<file path="src/rtl/id_ex_stage_pkg.sv">
// Shared constants and types for the 16-bit RISC core pipeline.
// Holds the ID/EX register layout and the producer-match helper used by the forwarding muxes.
package risc_pkg;

  localparam int DATA_W  = 16;
  localparam int REG_AW  = 3;
  localparam int ALUOP_W = 4;

  localparam logic [REG_AW-1:0] REG_ZERO = 3'd0;

  typedef enum logic [ALUOP_W-1:0] {
    ALU_ADD  = 4'd0,
    ALU_SUB  = 4'd1,
    ALU_AND  = 4'd2,
    ALU_OR   = 4'd3,
    ALU_XOR  = 4'd4,
    ALU_SLL  = 4'd5,
    ALU_SRL  = 4'd6,
    ALU_SRA  = 4'd7,
    ALU_SLT  = 4'd8,
    ALU_PASS = 4'd9
  } alu_op_e;

  typedef struct packed {
    logic               valid;
    logic [REG_AW-1:0]  rd;
    logic               reg_write;
    logic               mem_read;
    logic               mem_write;
    logic [ALUOP_W-1:0] alu_op;
    logic [DATA_W-1:0]  imm;
    logic [DATA_W-1:0]  op_a;
    logic [DATA_W-1:0]  op_b;
  } ex_regs_t;

  localparam ex_regs_t EX_BUBBLE = {$bits(ex_regs_t){1'b0}};

  // True when an enabled producer writes the register being read.
  function automatic logic reg_match(input logic we, input logic [REG_AW-1:0] rd,
                                     input logic [REG_AW-1:0] rs);
    return we & (rd == rs);
  endfunction

endpackage

</file>
<file path="src/rtl/id_ex_stage_fwd_mux.sv">
// Priority operand selector: r0, then the youngest in-flight producer, then RF read data.
module fwd_mux
  import risc_pkg::*;
(
  input  logic [REG_AW-1:0] rs,
  input  logic [DATA_W-1:0] rf_data,
  input  logic              ex_fwd_en,
  input  logic [REG_AW-1:0] ex_rd,
  input  logic [DATA_W-1:0] ex_alu_result,
  input  logic              mem_reg_write,
  input  logic [REG_AW-1:0] mem_rd,
  input  logic [DATA_W-1:0] mem_data,
  input  logic              wb_reg_write,
  input  logic [REG_AW-1:0] wb_rd,
  input  logic [DATA_W-1:0] wb_data,
  output logic [DATA_W-1:0] op
);

  // Youngest matching producer wins; WB still wins over RF because RF writes only at the edge.
  always_comb begin
    op = rf_data;
    if (rs == REG_ZERO) begin
      op = {DATA_W{1'b0}};
    end else if (reg_match(ex_fwd_en, ex_rd, rs)) begin
      op = ex_alu_result;
    end else if (reg_match(mem_reg_write, mem_rd, rs)) begin
      op = mem_data;
    end else if (reg_match(wb_reg_write, wb_rd, rs)) begin
      op = wb_data;
    end else begin
      op = rf_data;
    end
  end

endmodule

</file>
<file path="src/rtl/id_ex_stage.sv">
// ID/EX pipeline register with operand forwarding and load-use hazard handling.
// stall_id is combinational; all ex_* outputs come straight from the register.
module id_ex_stage
  import risc_pkg::*;
(
  input  logic               clk,
  input  logic               rst,
  input  logic               id_valid,
  input  logic [REG_AW-1:0]  id_rs1,
  input  logic [REG_AW-1:0]  id_rs2,
  input  logic               id_uses_rs2,
  input  logic [REG_AW-1:0]  id_rd,
  input  logic               id_reg_write,
  input  logic               id_mem_read,
  input  logic               id_mem_write,
  input  logic [ALUOP_W-1:0] id_alu_op,
  input  logic [DATA_W-1:0]  id_imm,
  input  logic [DATA_W-1:0]  rf_data_1,
  input  logic [DATA_W-1:0]  rf_data_2,
  input  logic [DATA_W-1:0]  ex_alu_result,
  input  logic [REG_AW-1:0]  mem_rd,
  input  logic               mem_reg_write,
  input  logic [DATA_W-1:0]  mem_data,
  input  logic [REG_AW-1:0]  wb_rd,
  input  logic               wb_reg_write,
  input  logic [DATA_W-1:0]  wb_data,
  input  logic               ex_stall,
  input  logic               flush,
  output logic               stall_id,
  output logic               ex_valid,
  output logic [REG_AW-1:0]  ex_rd,
  output logic               ex_reg_write,
  output logic               ex_mem_read,
  output logic               ex_mem_write,
  output logic [ALUOP_W-1:0] ex_alu_op,
  output logic [DATA_W-1:0]  ex_imm,
  output logic [DATA_W-1:0]  ex_op_a,
  output logic [DATA_W-1:0]  ex_op_b
);

  ex_regs_t          ex_r;
  ex_regs_t          ex_load_s;
  logic              ex_fwd_en_s;
  logic              load_use_s;
  logic [DATA_W-1:0] op_a_s;
  logic [DATA_W-1:0] op_b_s;

  // A load in EX has no data yet, so it is never an EX forwarding source.
  assign ex_fwd_en_s = ex_r.valid & ex_r.reg_write & ~ex_r.mem_read;

  assign load_use_s = id_valid & ex_r.valid & ex_r.mem_read & (ex_r.rd != REG_ZERO) &
                      ((ex_r.rd == id_rs1) | (id_uses_rs2 & (ex_r.rd == id_rs2)));

  assign stall_id = load_use_s | ex_stall;

  fwd_mux u_fwd_a (
    .rs(id_rs1), .rf_data(rf_data_1),
    .ex_fwd_en(ex_fwd_en_s), .ex_rd(ex_r.rd), .ex_alu_result(ex_alu_result),
    .mem_reg_write(mem_reg_write), .mem_rd(mem_rd), .mem_data(mem_data),
    .wb_reg_write(wb_reg_write), .wb_rd(wb_rd), .wb_data(wb_data),
    .op(op_a_s)
  );

  fwd_mux u_fwd_b (
    .rs(id_rs2), .rf_data(rf_data_2),
    .ex_fwd_en(ex_fwd_en_s), .ex_rd(ex_r.rd), .ex_alu_result(ex_alu_result),
    .mem_reg_write(mem_reg_write), .mem_rd(mem_rd), .mem_data(mem_data),
    .wb_reg_write(wb_reg_write), .wb_rd(wb_rd), .wb_data(wb_data),
    .op(op_b_s)
  );

  // Next EX contents for a normal advance; an empty decode slot carries no side effects.
  always_comb begin
    ex_load_s           = EX_BUBBLE;
    ex_load_s.valid     = id_valid;
    ex_load_s.rd        = id_rd;
    ex_load_s.reg_write = id_valid & id_reg_write;
    ex_load_s.mem_read  = id_valid & id_mem_read;
    ex_load_s.mem_write = id_valid & id_mem_write;
    ex_load_s.alu_op    = id_alu_op;
    ex_load_s.imm       = id_imm;
    ex_load_s.op_a      = op_a_s;
    ex_load_s.op_b      = op_b_s;
  end

  // Pipeline register: reset > flush > downstream hold > load-use bubble > advance.
  always_ff @(posedge clk) begin
    if (rst || flush) begin
      ex_r <= EX_BUBBLE;
    end else if (ex_stall) begin
      ex_r <= ex_r;
    end else if (load_use_s) begin
      ex_r <= EX_BUBBLE;
    end else begin
      ex_r <= ex_load_s;
    end
  end

  assign ex_valid     = ex_r.valid;
  assign ex_rd        = ex_r.rd;
  assign ex_reg_write = ex_r.reg_write;
  assign ex_mem_read  = ex_r.mem_read;
  assign ex_mem_write = ex_r.mem_write;
  assign ex_alu_op    = ex_r.alu_op;
  assign ex_imm       = ex_r.imm;
  assign ex_op_a      = ex_r.op_a;
  assign ex_op_b      = ex_r.op_b;

endmodule

</file>
<file path="config.mk">
export PLATFORM = asap7
export DESIGN_NAME = id_ex_stage
export DESIGN_NICKNAME = d
export VERILOG_FILES = /design/src/rtl/id_ex_stage_pkg.sv /design/src/rtl/id_ex_stage_fwd_mux.sv /design/src/rtl/id_ex_stage.sv
export SDC_FILE = /design/constraint.sdc
export NUM_CORES = 1
export LEC_CHECK = 0
export BUFFER_PORTS_ARGS = -buffer_cell BUFx2_ASAP7_75t_R
export CAP_MARGIN = 30
export CORE_MARGIN = 1.5
export CORE_UTILIZATION = 55
export CORNER = TC
export CTS_CLUSTER_SIZE = 25
export DETAILED_ROUTE_END_ITERATION = 16
export PLACE_DENSITY = 0.88
export SYNTH_ARGS = -nofsm -noshare
export SYNTH_HDL_FRONTEND = slang
export SYNTH_SLANG_ARGS = --single-unit
</file>
<file path="constraint.sdc">
# times in ps, capacitances in fF
create_clock -name clk -period 690 [get_ports clk]
set_clock_uncertainty 20 [all_clocks]
set_input_delay 34.5 -clock clk [delete_from_list [all_inputs] [get_ports clk]]
set_output_delay 34.5 -clock clk [all_outputs]
set_load 2 [all_outputs]
</file>
# Yosys cells after proc, flatten, opt, wreduce, memory -nomap -nowiden
# Index checks and enable logic that the tools add are counted.
# Widths: inputs -> output; s select.
dict set report word_totals {
  output_inout_bits 60
  ff_bits 59
  elab_cells 47
}
dict set report op_classes {
  n_reduce_logical 4
  mux 9
  eq_ne 6
  n_bitwise 19
}
# op count
set op_table {}
lappend op_table {{$mux 16} 8}
lappend op_table {{$mux 59} 1}
lappend op_table {{$eq 3x3->1} 6}
lappend op_table {{$and 1x1->1} 16}
lappend op_table {{$logic_not 3->1} 2}
lappend op_table {{$reduce_bool 3->1} 1}
lappend op_table {{$or 1x1->1} 2}
lappend op_table {{$logic_or 1x1->1} 1}
lappend op_table {{$not 1->1} 1}

# Logic depth before layout (Yosys ltp)
dict set report logic_depth {
  depth_word 7
  depth_mapped 9
}

# Modules after synthesis
# A second synthesis with hierarchy kept.
dict set report unflattened {
  cells_unflattened 374
  hier_area_um2 49.864
}
# mod area_per_inst_um2 n_inst cells_each
set modules_own_cells {}
lappend modules_own_cells {id_ex_stage 30.531 1 214}
lappend modules_own_cells {fwd_mux 9.667 2 80}

# Worst setup path after synthesis
# OpenSTA, ideal clock, no wires.
dict set report synth_path {
  path_kind {reg2reg}
  from {register ex_r, in the netlist ex_rd[0]}
  to {register ex_r, in the netlist ex_op_a[10]}
  t_arrival_ps 252.1
  stages_incl_launch_ff 8
  period_less_slack_ps 292.6
  path_buffers 2
  setup_time_ps 20.5
  slack_ps 397.4
  cell_sequence {DFFHQNx1 > XOR2x2 > AND3x1 > BUFx6f > OAI21x1 > AND4x2 > BUFx3 > AO32x1}
}
dict set report synth_between {
  elab_chain_cells 5
  word_cells_on_any_way 11
  cone_classes {eq/ne (2); mux (3); bitwise (5); reduce/logical (1)}
}
# item line
set synth_rtl {}
lappend synth_rtl {{from (decl)} id_ex_stage.sv:41} ;# ex_regs_t ex_r;
lappend synth_rtl {{from (signal assigned)} id_ex_stage.sv:91} ;# ex_r <= ex_r;
lappend synth_rtl {{from (signal assigned)} id_ex_stage.sv:95} ;# ex_r <= ex_load_s;
lappend synth_rtl {{$eq 3x3->1, on equally long branches} {id_ex_stage_pkg.sv:41, id_ex_stage.sv:52}}
lappend synth_rtl {{$and 1x1->1, on equally long branches} {id_ex_stage_pkg.sv:41, id_ex_stage.sv:52}}
lappend synth_rtl {{$mux 16 / $or 1x1->1 (equally long branches)} {id_ex_stage_fwd_mux.sv:24, id_ex_stage.sv:52}}
lappend synth_rtl {{$mux 16 / $and 1x1->1 (equally long branches)} {id_ex_stage_fwd_mux.sv:22, id_ex_stage.sv:51}}
lappend synth_rtl {{$mux 59 (*)} id_ex_stage.sv:92} ;# end else if (load_use_s) begin
# Mark *: on every way between the ends. The rest lies on a longest branch, timed or not.
# A chain may end at the register's enable or synchronous reset.

# Worst setup path after layout
dict set report layout_path {
  from {register ex_r, in the netlist ex_rd[1]}
  to {output port stall_id}
}
dict set report layout_between {
  elab_chain_cells 5
  word_cells_on_any_way 8
  cone_classes {eq/ne (2); bitwise (5); reduce/logical (1)}
}
# item line
set layout_rtl {}
lappend layout_rtl {{$eq 3x3->1} id_ex_stage.sv:52} ;# ((ex_r.rd == id_rs1) | (id_uses_rs2 & (ex_r.rd == id_rs2)));
lappend layout_rtl {{$and 1x1->1} id_ex_stage.sv:52}
lappend layout_rtl {{$or 1x1->1} id_ex_stage.sv:52}
lappend layout_rtl {{$and 1x1->1 (*)} id_ex_stage.sv:51} ;# assign load_use_s = id_valid & ex_r.valid & ex_r.mem_read & (ex_r.rd != REG_ZERO) &
lappend layout_rtl {{$or 1x1->1 (*)} id_ex_stage.sv:54} ;# assign stall_id = load_use_s | ex_stall;
lappend layout_rtl {{to (decl)} id_ex_stage.sv:29} ;# output logic stall_id,
# Marks and branches as above.

==> results.tsv <==
stage	metric	value	unit
floorplanning	row_count	38	
floorplanning	chipWidth	13.6	microns
grt	grt_usage	12.3	%
floorplanning	io-pin-count	186	
sta	max_slew_margin	18.4	%
route	vias	6234	
sta	setup_repair_after_global_routing_missed_its_margin	false	
sta	fmax	1900	MHz
yosys	synth.yosys.warnings	1	
cells_and_area	drive_above_1_share	59.4	%
setup_path	cp.arrival	472	ps
route	wire_per_inst	2.29	microns
setup_path	worstPathBufferInverterCount	2	
setup_path	timing_worst_setup_path_type	reg2out	
yosys	seq_total_area_yosys	27.9	%
setup_path	family_with_the_most_delay_on_the_worst_path	simple AND/OR/NAND/NOR gates	
clock_tree	cts_inserted_buffers	9	
setup_path	critical_path.reg2reg.startpoint	ex_rd[1]	
grt	first_global_vias	5793	
route	detailedRoute.firstIterationViolations	166	
yosys	ys_ff_latch	59	
cells_and_area	num_antenna_cells	0	
cells_and_area	synthToLayoutAreaGrowth	34.2	%
yosys	postSynthAreaPerCell	0.120	sq um
route	firstDrtPassIters	4	
worst_hold_path	min_path_cells	3	
yosys	postSynthNetCount	641	
grt	pin_count_of_the_biggest_net_entering_global_routing	33	
route	postRouteWirelength	1950	microns
pwr	p_seq_share	40.2	%
worst_hold_path	min_path_type	in2reg	
clock_tree	cts.sink_count	59	
sta	finalSetupTns	0	ps
setup_path	timing.critical_path.from	ex_rd[1]	
grt	grt_first_pass_wirelength	2890	microns
route	vias_per_cell	7.32	
clock_tree	cts-root-buf	BUFx2	
sta	slew_at_the_pin_with_the_worst_max_slew_slack	261	ps
clock_tree	insertion_delay	64	ps
grt	grt_remaining_overflow	0	
run_status	run_status	finished, final reports clean	
clock_tree	cts_tree	done	
floorplanning	coreArea	108	sq um
setup_path	reg2regPathDepth	6	
clock_tree	clk_transition_reported_paths	37	ps
setup_path	timing.critical_path.to_type	output port	
sta	finalWorstPathRequiredPeriod	527	ps
setup_path	worstPathMaxFanout	19	
floorplanning	die-area	185	sq um
pwr	vdd_ir_drop_max	0.00156	V
floorplanning	initial_core_util	57.0	%
worst_hold_path	min_delay_worst_endpoint	ex_op_b[8]	
placement	gp_routability_congestion	0.546	
route	ant_nets	0	
setup_path	timing.critical_path.slowest_stage_cell	AND3x1	
sta	period_share	76.4	%
clock_tree	clk_path_buf_depth	2	
setup_path	timing.reg2reg.setup_slack	220	ps
pwr	power.density_cell_area	3190	nW/um^2
yosys	synthCells	515	
placement	buffer_ports.inserted	185	
pwr	p_int	0.000185	W
setup_path	worstPathRequired	636	ps
yosys	synth.distinct_cells	31	
yosys	post_synth_instance_area	61.6	sq um
cells_and_area	fin_nets	897	
worst_hold_path	min_from	mem_data[8]	
pwr	totalPowerFinal	0.000264	W
floorplanning	floorplan.die.height	13.6	microns
clock_tree	htree_num_levels	3	
sta	finalMaxSlewViolations	0	
sta	finalSetupViolCount	0	
setup_path	timing.critical_path.cells	XOR2x2 > AND3x1 > OAI21x1 > BUFx3 > NAND2x1 > BUFx2	
pwr	power.leakage	76.7	nW
route	route.detailed.drc	0	
pwr	combPwrFrac	28.7	%
setup_path	r2r-end	ex_op_b[3]	
clock_tree	setup_fix_buffers_added_after_clock_tree_synthesis	0	
pwr	power.share.switching	29.9	%
sta	final_hold_fails	0	
setup_path	type_of_origin_of_the_critical_path	flop	
setup_path	critPathMaxStageDelay	111	ps
placement	post_detail_place_hpwl	1320	microns
pwr	total_switching_power	0.0000789	W
run	max_capacitance_violation_count	0	
pwr	power.share.clock	31.1	%
## kinds of logic after synthesis
family	Yosys count	share of synthesized area (%)
and+or+nand+nor	143	21.2
xor gates and xnor gates	30	7.81
buffers and inverters	129	13.0
DFF	59	27.9
AOI/OAI and AO/OA	154	30.1
## area by class of cell
type,count,area [sq um]
flip-flops and latches,59,17.2
multi-input cells,327,36.4
fillers,442,25.4
well taps,76,2.22
inverters,84,3.67
repair buffers,290,21.2
clock buffers,11,1.30
clock inverters,5,0.685
## routing by layer
layer	global-route usage (%)	wire length, microns
M2	24.3	579
M4	4.85	293
M3	25.9	952
M6	0	0
M5	4.51	127
M7	0	0
## cells in the mapped netlist
master    instances  area [sq um]
INVx1            84          3.67
DFFHQNx1         59          17.2
OR2x2            56          4.90
AND2x2           32          2.80
AO32x1           32          3.73
AO21x1           28          2.45
AO221x1          28          4.08
AOI22x1          28          4.08
AND3x1           27          2.36
OA21x2           27          2.76
BUFx2            21          1.53
XOR2x2           18          2.89
XNOR2x2          12          1.92
BUFx3            11         0.962
BUFx6f           11          1.60
AND4x1            9         0.919
AO22x1            4         0.525
OR3x1             4         0.350
NAND2x1           3         0.262
AND2x4            2         0.292
AND4x2            2         0.233
BUFx4f            2         0.233
OA211x2           2         0.233
OA22x2            2         0.292
OAI22x1           2         0.292
OR4x1             2         0.204
OR4x2             2         0.233
OR5x1             2         0.233
NAND3x1           1         0.160
NOR2x1            1        0.0875
OAI21x1           1         0.117
## cell usage in the layout, fill, tap and decap left out, drive strengths merged, types with 11 or more instances in the layout
cell,instances
AND2,34
AND3,27
AND4,11
AO21,28
AO221,28
AO32,32
AOI22,28
BUF,301
DFFHQN,59
INV,88
OA21,27
OR2,56
XNOR2,12
XOR2,18
## worst reg2reg max path: stages, from the launching register on
cell and delay (ps):
DFFHQNx1 76, XOR2x2 39, AND3x1 85, OAI21x1 93, AND4x2 82, AO32x1 43
BUFx2 20
## what timing repair did
item | CTS | global route
hold buffers | 95 | 7
endpoints found under the hold margin | 59 | 5
resized for setup | 0 | 0
## worst max-delay path by stage
stage                  endpoint  slack [ps]  cells past startpoint
detailed placement     stall_id         253                      6
global placement       stall_id         257                      6
floorplan           ex_op_a[10]         397                      7
finish                 stall_id         163                      6
CTS                    stall_id         176                      6
global route           stall_id         150                      6
## power groups by stage
stage	combinational, W	clock (W)	sequential (W)
3_3_place_gp	0.0000638	0	0.000111
2_1_floorplan	0.0000456	0	0.000111
4_1_cts	0.0000735	0.0000816	0.000106
3_5_place_dp	0.0000646	0	0.000111
6_report	0.0000757	0.0000821	0.000106
5_1_grt	0.0000782	0.0000847	0.000106
## flip-flops by register name, summed over array words and instances, names as in the netlist
| name | cells |
|---|---|
| ex_reg_write | 1 |
| ex_mem_write | 1 |
| ex_op_b | 16 |
| ex_imm | 16 |
| ex_rd | 3 |
| ex_mem_read | 1 |
| ex_alu_op | 4 |
| ex_valid | 1 |
| ex_op_a | 16 |
## through the flow
step	setup slack [ps]	util, %	hold slack (ps)	instance area, sq um	cells
after global routing	150	76.5	1.49	82.7	852
after floorplan	397	-	36.2	61.6	515
final	163	76.5	3.28	82.7	852
after CTS	176	76.0	0.174	82.2	845
after global placement	257	67.8	43.0	73.2	734
after detailed placement	253	67.8	43.5	73.2	734
Note: power is estimated with default switching activity, not from simulation.
